==> config.mk <==
export PLATFORM = ihp-sg13g2
export DESIGN_NAME = pipeline_hazard_ctrl
export DESIGN_NICKNAME = d
export VERILOG_FILES = /design/src/rtl/pipeline_hazard_ctrl.sv
export SDC_FILE = /design/constraint.sdc
export NUM_CORES = 1
export LEC_CHECK = 0
export BUFFER_PORTS_ARGS = -buffer_cell sg13g2_buf_2
export CAP_MARGIN = 20
export CORE_AREA = 20 20 83 86
export DETAILED_ROUTE_END_ITERATION = 12
export DIE_AREA = 0 0 103 106
export PLACE_DENSITY_LB_ADDON = 0.3
export SETUP_SLACK_MARGIN = 0.15
export SYNTH_ARGS = -nofsm -noshare
export SYNTH_HDL_FRONTEND = slang
export SYNTH_SLANG_ARGS = --single-unit
==> constraint.sdc <==
create_clock -name clk -period 2 [get_ports clk]
set_input_delay 0.2 -clock clk [delete_from_list [all_inputs] [get_ports clk]]
set_output_delay 0.2 -clock clk [all_outputs]
set_load 0.1 [all_outputs]
==> src/rtl/pipeline_hazard_ctrl.sv <==
// Hazard and sequencing controller for the IF/DE/MW pipeline.
// It produces the MW->DE forwarding selects, the stage stall/flush controls,
// and the trap-entry sequence for interrupts and data-memory timeouts.
module pipeline_hazard_ctrl #(
  parameter int MEM_TIMEOUT = 16,
  parameter int CNT_W       = $clog2(MEM_TIMEOUT + 1)
) (
  input  logic       clk,
  input  logic       reset,
  input  logic [4:0] rs1_DE,
  input  logic [4:0] rs2_DE,
  input  logic [4:0] rd_MW,
  input  logic       reg_wrMW,
  input  logic       rd_enMW,
  input  logic       wr_enMW,
  input  logic       dmem_ack,
  input  logic       br_taken,
  input  logic       intr_pending,
  input  logic       is_mretMW,
  output logic       fwd_a,
  output logic       fwd_b,
  output logic       stall_IF,
  output logic       stall_DE,
  output logic       stall_MW,
  output logic       flush_IF,
  output logic       flush_DE,
  output logic       trap_take,
  output logic       trap_cause,
  output logic       bus_err
);

  localparam logic [1:0] ST_RUN      = 2'd0;
  localparam logic [1:0] ST_MEM_WAIT = 2'd1;
  localparam logic [1:0] ST_TRAP     = 2'd2;
  localparam logic [1:0] ST_REDIRECT = 2'd3;

  localparam logic [CNT_W-1:0] CNT_MAX = CNT_W'(MEM_TIMEOUT);
  localparam logic [CNT_W-1:0] CNT_ONE = CNT_W'(1);

  logic [1:0]       state_q, state_d;
  logic [CNT_W-1:0] cnt_q, cnt_d;
  logic             cause_q, cause_d;
  logic             bus_err_q, bus_err_d;
  logic             mem_req;
  logic             stall;

  assign mem_req = rd_enMW | wr_enMW;

  // Forwarding selects depend only on the DE sources and the MW destination.
  always_comb begin
    fwd_a = reg_wrMW & (rd_MW != 5'd0) & (rd_MW == rs1_DE);
    fwd_b = reg_wrMW & (rd_MW != 5'd0) & (rd_MW == rs2_DE);
  end

  // Next-state logic and the combinational stall/flush/trap controls.
  always_comb begin
    state_d    = state_q;
    cnt_d      = cnt_q;
    cause_d    = cause_q;
    bus_err_d  = 1'b0;
    stall      = 1'b0;
    flush_IF   = 1'b0;
    flush_DE   = 1'b0;
    trap_take  = 1'b0;
    trap_cause = 1'b0;
    if (reset) begin
      // Bubbles go into both stage registers while the core is held in reset.
      flush_IF = 1'b1;
      flush_DE = 1'b1;
    end else begin
      case (state_q)
        ST_RUN: begin
          if (mem_req && !dmem_ack) begin
            stall   = 1'b1;
            state_d = ST_MEM_WAIT;
            cnt_d   = CNT_ONE;
          end else if (intr_pending) begin
            // The MW instruction retires normally; the trap follows next cycle.
            state_d = ST_TRAP;
            cause_d = 1'b0;
          end else if (is_mretMW) begin
            flush_IF = 1'b1;
            flush_DE = 1'b1;
          end else if (br_taken) begin
            flush_IF = 1'b1;
          end
        end
        ST_MEM_WAIT: begin
          stall = !dmem_ack;
          if (dmem_ack) begin
            state_d = ST_RUN;
            cnt_d   = '0;
          end else if (cnt_q == CNT_MAX) begin
            state_d   = ST_TRAP;
            cause_d   = 1'b1;
            bus_err_d = 1'b1;
          end else if (cnt_q < CNT_MAX) begin
            cnt_d = cnt_q + CNT_ONE;
          end
        end
        ST_TRAP: begin
          trap_take  = 1'b1;
          trap_cause = cause_q;
          flush_IF   = 1'b1;
          flush_DE   = 1'b1;
          cnt_d      = '0;
          state_d    = ST_REDIRECT;
        end
        default: begin
          // Discard the fetch issued from the pre-trap PC.
          flush_IF = 1'b1;
          state_d  = ST_RUN;
        end
      endcase
    end
  end

  assign stall_IF = stall;
  assign stall_DE = stall;
  assign stall_MW = stall;
  assign bus_err  = bus_err_q & ~reset;

  // State, wait counter, trap cause and the bus-error pulse register.
  always_ff @(posedge clk) begin
    if (reset) begin
      state_q   <= ST_RUN;
      cnt_q     <= '0;
      cause_q   <= 1'b0;
      bus_err_q <= 1'b0;
    end else begin
      state_q   <= state_d;
      cnt_q     <= cnt_d;
      cause_q   <= cause_d;
      bus_err_q <= bus_err_d;
    end
  end

endmodule

# [After elaboration in Yosys (flattened, before gate mapping)]
# Index checks and enable logic that the tools add are counted.
# W data, S select, Z words.
[word_totals] out_inout_bits=10 inputBits=24 regBits=9
[op_classes] n_addsub=1 eq_ne=14 n_bitwise=7 magnitude_cmp=1 muxes=34 reduce_logical=10
[op_table] cell="$mux W1" count=20
[op_table] cell="$mux W5" count=4
[op_table] cell="$pmux W5 S3" count=1
[op_table] cell="$ne A3 B3 Y1 const B" count=4
[op_table] cell="$eq A5 B5 Y1" count=2
[op_table] cell="$ne A2 B2 Y1 const B" count=5
[op_table] cell="$mux W2" count=4
[op_table] cell="$pmux W1 S2" count=4
[op_table] cell="$pmux W2 S3" count=1
[op_table] cell="$add A5 B1 Y5 const B" count=1
[op_table] cell="$eq A5 B5 Y1 const B" count=1
[op_table] cell="$lt A5 B5 Y1 const B" count=1
[op_table] cell="$reduce_and A5 Y1" count=1
[op_table] cell="$reduce_bool A5 Y1" count=1
[op_table] cell="$and A1 B1 Y1" count=4
[op_table] cell="$reduce_and A4 Y1" count=1
[op_table] cell="$reduce_bool A3 Y1" count=1
[op_table] cell="$reduce_or A3 Y1" count=1
[op_table] cell="$eq A2 B1 Y1 const B" count=1
[op_table] cell="$eq A2 B2 Y1 const B" count=1
[op_table] cell="$logic_not A2 Y1" count=1
[op_table] cell="$not A1 Y1" count=2
[op_table] cell="$reduce_and A2 Y1" count=1
[op_table] cell="$reduce_bool A2 Y1" count=1
[op_table] cell="other kinds (3)" count=3

# [Logic depth before layout (Yosys ltp)]
# Gate-level depths: netlist (run 1).
[logic_depth] ltp_word=6 mapped_depth=4

# [Worst setup path after synthesis (run 1)]
# No wires, ideal clock.
[synth_timing] path_kind="register to output" from="register state_q[1]" to="output port stall_IF" required_ns=1.800 t_arrival_ns=1.869 path_slack_ns=-0.069 stages_incl_launch_ff=4 n_path_buf=1 path_cell_list="dfrbpq_1 > or2_2 > nor3_1 > buf_1"
[synth_between] elab_chain_len=3 word_cells_on_any_way=4
[synth_rtl] item="start, declared" line_no="40" rtl="logic [1:0] state_q, state_d;"
[synth_rtl] item="start signal, assigned" line_no="131" rtl="state_q <= state_d;"
[synth_rtl] item="$eq A2 B1 Y1 / $logic_not A2 Y1 (equally long branches)" line_no="71" rtl="case (state_q)"
[synth_rtl] item="$pmux W1 S2 *" line_no="71"
[synth_rtl] item="$mux W1 *" line_no="66" rtl="if (reset) begin"
[synth_rtl] item="end, declared" line_no="22" rtl="output logic stall_IF,"
# Mark *: on every way between the ends. The rest lies on a longest branch, timed or not.

# [Worst setup path in the final report (run 1)]
[layout_timing] from="register state_q[1]" to="output port flush_IF"
[layout_between] elab_chain_len=3 word_cells_on_any_way=4
[layout_rtl] item="$eq A2 B1 Y1 / $logic_not A2 Y1 (equally long branches)" line_no="71"
[layout_rtl] item="$pmux W1 S2 *" line_no="71"
[layout_rtl] item="$mux W1 *" line_no="66"
[layout_rtl] item="end, declared" line_no="25" rtl="output logic flush_IF,"
# Marks and branches as above.

==> metrics.md, run 1 <==
| Metric | Value |
|---|---|
| Status | completed |
| TNS Setup | 0 ns |
| Critical Path AT | 1.15 ns |
| Avg WL per Cell | approximately 21 microns |
| Drt pass-1 iters | 4 |
| Vias per cell | 5.42 |
| Post-CTS setup buffers | 0 |
| Synthesized flop and latch total | 9 |
| N_taps | 0 |
| All-layer global routing usage | 0.0394 |
| Max-slew violations | 0 |
| Post-DP HPWL | 2470 microns |
| Top post-synthesis cells by count | o21ai_1, inv_1, dfrbpq_1, a21oi_1, nor2_1 |
| Worst Skew | 0.00292 ns |
| Hold EP | cnt_q[0]$_SDFFE_PP0P_ |
| Die W | 103 microns |
| Finish-stage setup viols | 0 |
| Vias in the first global route | 759 |
| Layout area overhead | 32.3% |
| Synth Cell Area | approximately 1200 sq um |
| Ranking of synthesized cells by area | dfrbpq_1, o21ai_1, xnor2_1 |
| Synth area leader | dfrbpq_1 |
| IO buf count | 33 |
| Max_slew headroom | 0.905 |
| Synthesized area per cell | 13.4 sq um |
| Simple-Gate Fraction of Synth Area | 0.270 |
| Synth cell types | 24 |
| Hold Path Class | input port to register |
| CTS root buf | buf_2 |
| Maxcap violations | 0 |
| Min-delay src | reset |
| H-tree depth | 1 |
| R2R Path Start | state_q[1]$_SDFFE_PP0P_ |
| Transition time of the tightest slew-check pin | 0.239 ns |
| DRC | 0 |
| Compound-Gate Fraction of Synth Area | 0.186 |
| Setup CP Type | register to output pin |
| Yosys top cell area share | 0.358 |
| XOR/XNOR share of the synthesized area | 0.118 |
| Fraction of final layout cells sized beyond drive strength 1 | 0.301 |
| RR Endpoint | cnt_q[2]$_SDFFE_PP0P_ |
| Most common cell in the netlist | o21ai_1 |
| Area of the die | 10,900 sq um |
| Largest family of logic cells by synthesized area | simple AND/OR/NAND/NOR gates |
| Max-fanout violation count | 0 |
| Via count | ~740 |
| Fmax | between 0.7 and 0.8 GHz |
| Final core occ | 0.431 |
| Seq/Total Area, Yosys | 0.358 |
| Multiplexer share of the synthesized area | 0 |
| Core Box Area | roughly 3800 sq um |
| Number of inserted diodes | 0 |
| Clock latency on the worst-skew pair | 0.16 ns |
| Synth warn | 1 |
| WL Metal3 | 1320 microns |
| Initial antenna violation count | 0 |
| Fill cell count | 251 |
| WHS | 0.217 ns |
| Crit path required time | between 1.5 and 2 ns |
| First-pass GRT wire length | roughly 4700 microns |
| Max IR drop VDD | 0.00111 V |
| Flop2flop setup slack | 0.91 ns |
| TritonCTS buffer count | 3 |
| WL final | 2910 microns |
| Startpoint types | register |
| Pre-CTS WS | 0.783 ns |
| Minimum clock period after layout | 1.35 ns |
| CTS-repair resized insts | 0 |
| Pwr/cell area | ~270 nW/um^2 |
| Routed wl Metal4 | 18 microns |
| Metal2 WL | around 1600 microns |
| Endpoint class of the critical path | output pin |
| Grt total ovfl | 0 |
| Clk buf depth | 2 |
| TritonCTS clock tree | done |
| Worst-path clk slew | ~0.06 ns |
| FF-to-FF path depth | 5 |
| DP Area | 1590 sq um |
| Nets | 161 |
| Die height | around 110 microns |
| Worst hold path stage count | 2 |
| Initial core utilization | 0.326 |
| Hold Violations, Final | 0 |
| Period utilisation layout | 0.676 |
| Reg area | 441 sq um |
| RSZ-0062 raised after global routing | false |
| Cells after Synth | 92 |
| Worst setup margin | roughly 0.65 ns |
| Predominant post-synthesis flop cell | dfrbpq_1 |
| DRT iter0 DRCs | 55 |
| Largest net degree at the start of global routing | 9 |
| GP Congestion | 0.564 |
| Clk sink count | 9 |
| Crit Path Max Fanout | 8 |
| Leak Pwr | about 140 nW |
| Rows | 16 |
| Hold buffer count at CTS | 0 |
| Footprint of the multi-input gates | 720 sq um |
| Cell area after layout | about 1600 sq um |
| Routed Antenna Nets | 0 |
| Ports | 34 |
[worst max-delay path by stage]
stage	from	end	slack, ns	depth (start not counted)
3_5_place_dp	rd_enMW	flush_IF	0.78	6
3_3_place_gp	rd_enMW	flush_IF	0.83	6
2_1_floorplan	rd_MW[0]	fwd_a	0.16	3
4_1_cts	state_q[1]$_SDFFE_PP0P_	flush_IF	0.64	5
6_report	state_q[1]$_SDFFE_PP0P_	flush_IF	0.65	5
5_1_grt	state_q[1]$_SDFFE_PP0P_	flush_DE	0.56	5
[routing by layer]
layer	up-vias	share of wire	global-route usage
Metal5	-	0.00069	0
Metal3	11	0.45	0.0609
Metal4	2	0.0062	0
Metal1	402	-	-
Metal2	322	0.54	0.103
[metrics by stage]
| stage | power (mW) | std cells |
|---|---|---|
| 6_report | 0.445 | 136 |
| 5_1_grt | 0.464 | 136 |
| 4_1_cts | 0.448 | 136 |
| 3_5_place_dp | 0.373 | 132 |
| 3_3_place_gp | 0.372 | 132 |
| 2_1_floorplan | 0.337 | 100 |
[flip-flops by register name, summed over array words and instances, names as in the netlist]
name / flops
bus_err_q: 1
cnt_q: 5
cause_q: 1
state_q: 2
[kinds of logic (layout without fill, tap and decap cells)]
logic type	after synthesis	in the layout
AND/OR/NAND/NOR	36	36
other	1	9
flip-flops	9	9
XOR/XNOR	10	10
AO/OA/AOI/OAI	23	23
buffers and inverters	13	49
[worst max-delay path: stages, from the launching register on]
cell,delay [ns]
dfrbpq_1,0.25
nor2_1,0.11
o21ai_1,0.15
nand2b_1,0.14
o21ai_1,0.10
buf_2,0.23
[power breakdown]
group / switching (mW) / internal [mW]
Sequential: 0.00760 / 0.250
Clock: 0.0444 / 0.0315
Combinational: 0.0737 / 0.0380
[final cells by class]
class / count / share of cell area
tie: 9 / 0.0401
clock buffer: 3 / 0.0167
inverter: 10 / 0.0334
timing repair buffer: 35 / 0.193
multi-input combinational: 69 / 0.443
clock inverter: 1 / 0.00334
sequential: 9 / 0.271
[layout by cell type, fill, tap and decap left out]
| cell type | synthesis | final |
|---|---|---|
| nand2b_1 | 3 | 3 |
| nor2_2 | 1 | 1 |
| inv_1 | 10 | 11 |
| or4_1 | 1 | 1 |
| o21ai_1 | 12 | 12 |
| or2_2 | 1 | 1 |
| nand3_1 | 4 | 4 |
| or3_2 | 1 | 1 |
| nor3_1 | 3 | 1 |
| buf_2 | 0 | 36 |
| a21o_1 | 1 | 1 |
| a21oi_1 | 7 | 7 |
| xor2_1 | 4 | 4 |
| a221oi_1 | 3 | 3 |
| tiehi | 1 | 9 |
| nor4_1 | 3 | 3 |
| dfrbpq_1 | 9 | 9 |
| nand4_1 | 2 | 2 |
| buf_1 | 3 | 2 |
| xnor2_1 | 6 | 6 |
| nand2_1 | 5 | 5 |
| nor3_2 | 0 | 2 |
| nor2b_1 | 2 | 2 |
| nor2_1 | 7 | 7 |
| and2_1 | 2 | 2 |
| and3_1 | 1 | 1 |
Note: power is estimated with default switching activity, not from simulation.
==> run 2, diff against run 1 <==
--- a/config.mk
+++ b/config.mk
@@ -5,6 +5,7 @@
 export SDC_FILE = /design/constraint.sdc
 export NUM_CORES = 1
 export LEC_CHECK = 0
+export ABC_AREA = 1
 export BUFFER_PORTS_ARGS = -buffer_cell sg13g2_buf_2
 export CAP_MARGIN = 20
 export CORE_AREA = 20 20 83 86
==> constraint.sdc (replaced) <==
create_clock -name clk -period 1.3 [get_ports clk]
set_input_delay 0.13 -clock clk [delete_from_list [all_inputs] [get_ports clk]]
set_output_delay 0.13 -clock clk [all_outputs]
set_load 0.1 [all_outputs]
==> run 2 against run 1 <==
Against the previous run:
- global-route usage increased by 0.13 points
- critical path depth rose by 2
- final cell count increased by 14%
- synthesized area up 8.0%
==> metrics.md, run 2 <==
| Metric | Value |
|---|---|
| Status | completed |
| Ranking of synthesized cells by area | dfrbpq_1, nand2_1, a21oi_1 |
| Seq pwr share | 0.485 |
| Power share of the combinational group | 0.386 |
| Die height | 106 microns |
| IO buf count | 33 |
| Footprint of the multi-input gates | approximately 800 sq um |
| Pwr/cell area | 462 nW/um^2 |
| Max-fanout violation count | 0 |
| Worst path cell trace | nor2_2, nor2b_2, nand2b_2, inv_2, a21oi_1, nand2_2, buf_8 |
| Final std cells w/o fill | 155 |
| Maxcap violations | 0 |
| Synthesized flop and latch total | 9 |
| Clock latency on the worst-skew pair | 0.16 ns |
| Int Power | 0.567 mW |
| Hold Path Class | input port to register |
| Vias in the first global route | 784 |
| Cells after Synth | 108 |
| Transition time of the tightest slew-check pin | 0.214 ns |
| Seq/Total Area, Yosys | 0.332 |
| Grt total ovfl | 0 |
| Post-DP HPWL | approximately 2600 microns |
| DRT iter0 DRCs | 53 |
| DRC | 0 |
| Routed Antenna Nets | 0 |
| Die W | 103 microns |
| Initial antenna violation count | 0 |
| CTS root buf | buf_2 |
| Placed cells | 147 |
| Setup CP Type | register to output pin |
| Synth cell types | 24 |
| First-pass GRT wire length | roughly 4700 microns |
| TritonCTS buffer count | 3 |
| Leak Pwr | 130 nW |
| Top post-synthesis cells by count | nand2_1, nor2_1, inv_1, a21oi_1, dfrbpq_1 |
| Max incr delay on CP | roughly 0.21 ns |
| Power Total | 0.850 mW |
| Crit path required time | 1.17 ns |
| Max_slew headroom | 0.915 |
| Hold Violations, Final | 0 |
| GP Congestion | 0.519 |
| Initial core utilization | 0.352 |
| Predominant post-synthesis flop cell | dfrbpq_1 |
| Number of inserted diodes | 0 |
| Vias per cell | 4.91 |
| Startpoint types | register |
| Critical Path AT | 0.95 ns |
| N_taps | 0 |
| Core Box Area | 3770 sq um |
| Max FFs per register | 5 |
| Sw Pwr | 0.282 mW |
| Cell area after layout | 1840 sq um |
| Fraction of final layout cells sized beyond drive strength 1 | 0.381 |
| Fill cell count | about 240 |
| Yosys top cell area share | 0.332 |
| Buffer and inverter count on the worst path | 2 |
| Via count | 761 |
| Finish-stage setup viols | 0 |
| Worst-path clk slew | 0.06 ns |
| RSZ-0062 raised after global routing | true |
| Most common cell in the netlist | nand2_1 |
| All-layer global routing usage | 0.0407 |
| Critical-path top delay cell | dfrbpq_2 |
| Worst Skew | 0.00542 ns |
| DP Area | 1710 sq um |
| Commonest cells after routing, fill and taps aside | buf_2, nand2_1, nor2_1, inv_1 |
| Area of the die | 10,900 sq um |
| Synth area leader | dfrbpq_1 |
| Endpoint class of the critical path | output pin |
| Clk sink count | 9 |
| Fmax | 0.924 GHz |
| Ports | 34 |
| Synth Cell Area | around 1300 sq um |
| Drt pass-1 iters | 4 |
| Biggest register | cnt_q |
| Power share of the clock group | 0.129 |
| Crit Path Max Fanout | 4 |
| Sw Share | 0.332 |
| Max IR drop VDD | 0.00285 V |
| Period utilisation layout | 0.832 |
| Layout area overhead | 38.5% |
| Biggest regs | cnt_q (5), state_q (2) |
| Rows | 16 |
| Largest net degree at the start of global routing | 8 |
| WL final | 3160 microns |
| Avg WL per Cell | slightly above 20 microns |
| Reg area | around 440 sq um |
| Commonest non-fill, non-tap cell in the layout | buf_2 |
| H-tree depth | 1 |
| Nets | 180 |
| Max-slew violations | 0 |
| TritonCTS clock tree | done |
| Top Family by Delay on Critical Path | simple AND/OR/NAND/NOR gates |
| TNS Setup | 0 ns |
| Synthesized area per cell | 12.3 sq um |
| Minimum clock period after layout | about 1.1 ns |
| Synth warn | 1 |
| Clk buf depth | 2 |
-- run 2: what timing repair did --
action / CTS / global route
gates resized for setup: 3 / 10
hold buffers: 0 / 0
endpoints found under the setup margin: 2 / 7
pin swaps: 0 / 1
setup buffers: 1 / 3
-- run 2: path summary, 6_finish.rpt --
kind,slack [ns],cells past startpoint,to,start
setup reg to reg,0.41,7,cnt_q[0]$_SDFFE_PP0P_,state_q[0]$_SDFFE_PP0P_
hold / removal,0.15,2,state_q[0]$_SDFFE_PP0P_,reset
hold reg to reg,0.30,2,cnt_q[2]$_SDFFE_PP0P_,cnt_q[2]$_SDFFE_PP0P_
setup / recovery,0.22,7,flush_IF,state_q[0]$_SDFFE_PP0P_
-- run 2: cell type report --
cell class                 count  share of cell area
inverter                      14              0.0464
tie                            9              0.0355
clock buffer                   3              0.0148
timing repair buffer          38               0.218
multi-input combinational     81               0.441
clock inverter                 1             0.00296
sequential                     9               0.242
-- run 2: logic make-up after synthesis --
| logic type | Yosys count | share of synthesized area |
|---|---|---|
| AND/OR/NAND/NOR | 58 | 0.380 |
| buffers and inverters | 17 | 0.0806 |
| AO/OA/AOI/OAI | 13 | 0.0929 |
| XOR/XNOR | 10 | 0.109 |
| flip-flops | 9 | 0.332 |
| other | 1 | 0.00546 |
-- run 2: stage by stage --
stage / setup slack [ns] / hold WS [ns] / utilization
6_report: 0.218 / 0.146 / 0.488
5_1_grt: 0.123 / 0.139 / 0.488
4_1_cts: 0.155 / 0.142 / 0.468
3_5_place_dp: 0.228 / 0.286 / 0.452
3_3_place_gp: 0.286 / 0.282 / 0.452
2_1_floorplan: -0.0539 / 0.188 / -
-- run 2: per-layer routing --
metal   wire (microns)  vias to the layer above  track usage
Metal1               -                      426            -
Metal2            1940                      329        0.113
Metal3            1200                        6       0.0583
Metal4              17                        0            0
Metal5               0                        -            0
-- run 2: power by group through the flow --
stage	combinational [mW]	sequential (mW)	clock [mW]
floorplan	0.224	0.413	0
global placement	0.281	0.415	0
detailed placement	0.287	0.416	0
CTS	0.301	0.410	0.113
global route	0.353	0.414	0.125
finish	0.328	0.412	0.110
==> run 3, diff against run 2 <==
==> constraint.sdc (replaced) <==
create_clock -name clk -period 1.05 [get_ports clk]
set_input_delay 0.105 -clock clk [delete_from_list [all_inputs] [get_ports clk]]
set_output_delay 0.105 -clock clk [all_outputs]
set_load 0.1 [all_outputs]
==> run 3 against run 2 <==
Against the previous run:
- non-clock buffer count grew 14
- wire length grew 7.8%
- first-iteration DRC count shrank 25%
- critical path type unchanged
- largest cell class unchanged
- largest power group is now combinational logic
- highest routed layer unchanged
==> metrics.md, run 3 (same netlist as run 2, synthesis figures left out) <==
| Metric | Value |
|---|---|
| Finish-stage setup viols | 0 |
| Area of the die | 10,900 sq um |
| Leak Pwr | between 100 and 150 nW |
| Hold Path Class | input port to register |
| Nets | slightly below 200 |
| Min-delay src | reset |
| Commonest non-fill, non-tap cell in the layout | buf_2 |
| Hold EP | cause_q$_SDFFE_PP0P_ |
| Transition time of the tightest slew-check pin | roughly 0.22 ns |
| Via count | 829 |
| Die W | between 100 and 150 microns |
| Sw Pwr | 0.385 mW |
| RR Endpoint | state_q[1]$_SDFFE_PP0P_ |
| Maxcap violations | 0 |
| Rows | 16 |
| Final std cells w/o fill | between 150 and 200 |
| Pwr/cell area | 553 nW/um^2 |
| R2R Path Start | state_q[1]$_SDFFE_PP0P_ |
| Max-slew violations | 0 |
| Routed Antenna Nets | 0 |
| Clk buf depth | 2 |
| Layout area overhead | 57.0% |
| Biggest regs | cnt_q (5), state_q (2) |
| Number of inserted diodes | 0 |
| Core Box Area | around 3800 sq um |
| Endpoint class of the critical path | output pin |
| Biggest register | cnt_q |
| TritonCTS clock tree | done |
| Minimum clock period after layout | roughly 1 ns |
| H-tree depth | 1 |
| Power share of the combinational group | 0.442 |
| Metal2 WL | 1820 microns |
| DRT iter0 DRCs | 40 |
| Sw Share | 0.334 |
| Post-DP HPWL | 2630 microns |
| TritonCTS buffer count | 3 |
| N_taps | 0 |
| RSZ-0062 raised after global routing | true |
| Vias in the first global route | 840 |
| Setup CP Type | register to output pin |
| Worst-path clk slew | ~0.060 ns |
| Initial antenna violation count | 0 |
| Crit Path Max Fanout | 4 |
| Avg WL per Cell | about 20 microns |
| Ports | 34 |
| Routed wl Metal4 | 50 microns |
| Placed cells | 147 |
| Worst hold path stage count | 4 |
| FF-to-FF path depth | 10 |
| Grt total ovfl | 0 |
| Die height | 106 microns |
| Status | completed |
| Int Power | ~0.77 mW |
| Clock latency on the worst-skew pair | ~0.16 ns |
| Power share of the clock group | 0.117 |
| Max IR drop VDD | about 0.0034 V |
| Worst Skew | between 0.0015 and 0.002 ns |
| WL final | 3410 microns |
| Largest net degree at the start of global routing | 8 |
| Max_slew headroom | 0.913 |
| Crit path required time | around 0.94 ns |
| Critical Path AT | ~0.9 ns |
| DRC | 0 |
| Hold Violations, Final | 0 |
| Initial core utilization | 0.352 |
| Vias per cell | 4.91 |
| All-layer global routing usage | 0.0445 |
| WL Metal3 | 1540 microns |
| Commonest cells after routing, fill and taps aside | buf_2, buf_1, nand2_1 |
| CTS root buf | buf_2 |
| Max-fanout violation count | 0 |
| Fmax | 0.995 GHz |
| First-pass GRT wire length | 5280 microns |
| Seq pwr share | 0.441 |
| Max FFs per register | 5 |
| Flop2flop setup slack | 0.07 ns |
| Drt pass-1 iters | 4 |
| Cell area after layout | 2080 sq um |
| IO buf count | 33 |
| GP Congestion | 0.546 |
| DP Area | 1750 sq um |
| Startpoint types | register |
| Fill cell count | 220 |
| Period utilisation layout | 0.957 |
| Final core occ | 0.552 |
| Fraction of final layout cells sized beyond drive strength 1 | 0.444 |
| Clk sink count | 9 |
-- run 3: cell types whose count changed in the layout (fill, tap and decap cells not counted), sizes merged --
cell / before / now
buf: 41 / 55
-- run 3: power groups by stage --
| stage | combinational [mW] | clock (mW) | sequential (mW) |
|---|---|---|---|
| floorplan | 0.292 | 0 | 0.513 |
| global placement | 0.374 | 0 | 0.516 |
| detailed placement | 0.381 | 0 | 0.515 |
| CTS | 0.437 | 0.144 | 0.508 |
| global route | 0.549 | 0.162 | 0.509 |
| finish | 0.510 | 0.135 | 0.508 |
-- run 3: final cells by class --
| class | count | area, sq um | share of cell area |
|---|---|---|---|
| clock inverter | 1 | 5.44 | 0.00261 |
| clock buffer | 3 | 27.2 | 0.0131 |
| sequential | 9 | 445 | 0.213 |
| tie | 9 | 65.3 | 0.0313 |
| inverter | 14 | 90.7 | 0.0435 |
| multi-input combinational | 81 | 865 | 0.415 |
| timing repair buffer | 52 | 586 | 0.281 |
-- run 3: layer usage --
metal | track usage | part of all wire | vias to the layer above
Metal3 | 0.0701 | 0.45 | 7
Metal2 | 0.114 | 0.53 | 368
Metal5 | 0 | 0 | -
Metal1 | - | - | 454
Metal4 | 0 | 0.015 | 0
-- run 3: worst max path at each step --
stage / from / end / slack (ns) / depth (start not counted)
5_1_grt: state_q[1]$_SDFFE_PP0P_ / flush_DE / -0.05 / 7
3_3_place_gp: state_q[1]$_SDFFE_PP0P_ / flush_IF / 0.15 / 7
4_1_cts: state_q[0]$_SDFFE_PP0P_ / flush_DE / 0.03 / 7
2_1_floorplan: state_q[0]$_SDFFE_PP0P_ / stall_IF / -0.08 / 5
3_5_place_dp: state_q[1]$_SDFFE_PP0P_ / flush_IF / 0.13 / 7
6_report: state_q[1]$_SDFFE_PP0P_ / flush_DE / 0.04 / 7
-- run 3: repair_timing --
action / 4_1_cts / 5_1_grt
resized for setup: 14 / 17
cloned: 0 / 0
setup buffers: 10 / 8
hold buffers: 0 / 0
endpoints found under the setup margin: 8 / 17
pin swaps: 4 / 7
-- run 3: metrics by stage --
| stage | total power, mW | setup slack (ns) | setup TNS [ns] | hold slack (ns) |
|---|---|---|---|---|
| 3_5_place_dp | 0.896 | 0.126 | 0 | 0.289 |
| 5_1_grt | 1.22 | -0.0520 | -0.218 | 0.243 |
| 4_1_cts | 1.09 | 0.0317 | 0 | 0.225 |
| 6_report | 1.15 | 0.0446 | 0 | 0.228 |
| 2_1_floorplan | 0.804 | -0.0752 | -0.153 | 0.163 |
| 3_3_place_gp | 0.890 | 0.149 | 0 | 0.280 |
-- run 3: worst max-delay path, cell delays in order (launching register included) --
cell      delay [ns]
dfrbpq_2        0.21
nor2_2          0.07
nor2b_2         0.13
nand2b_2        0.07
inv_2           0.05
a21oi_2         0.07
nand2_2         0.04
buf_8           0.10
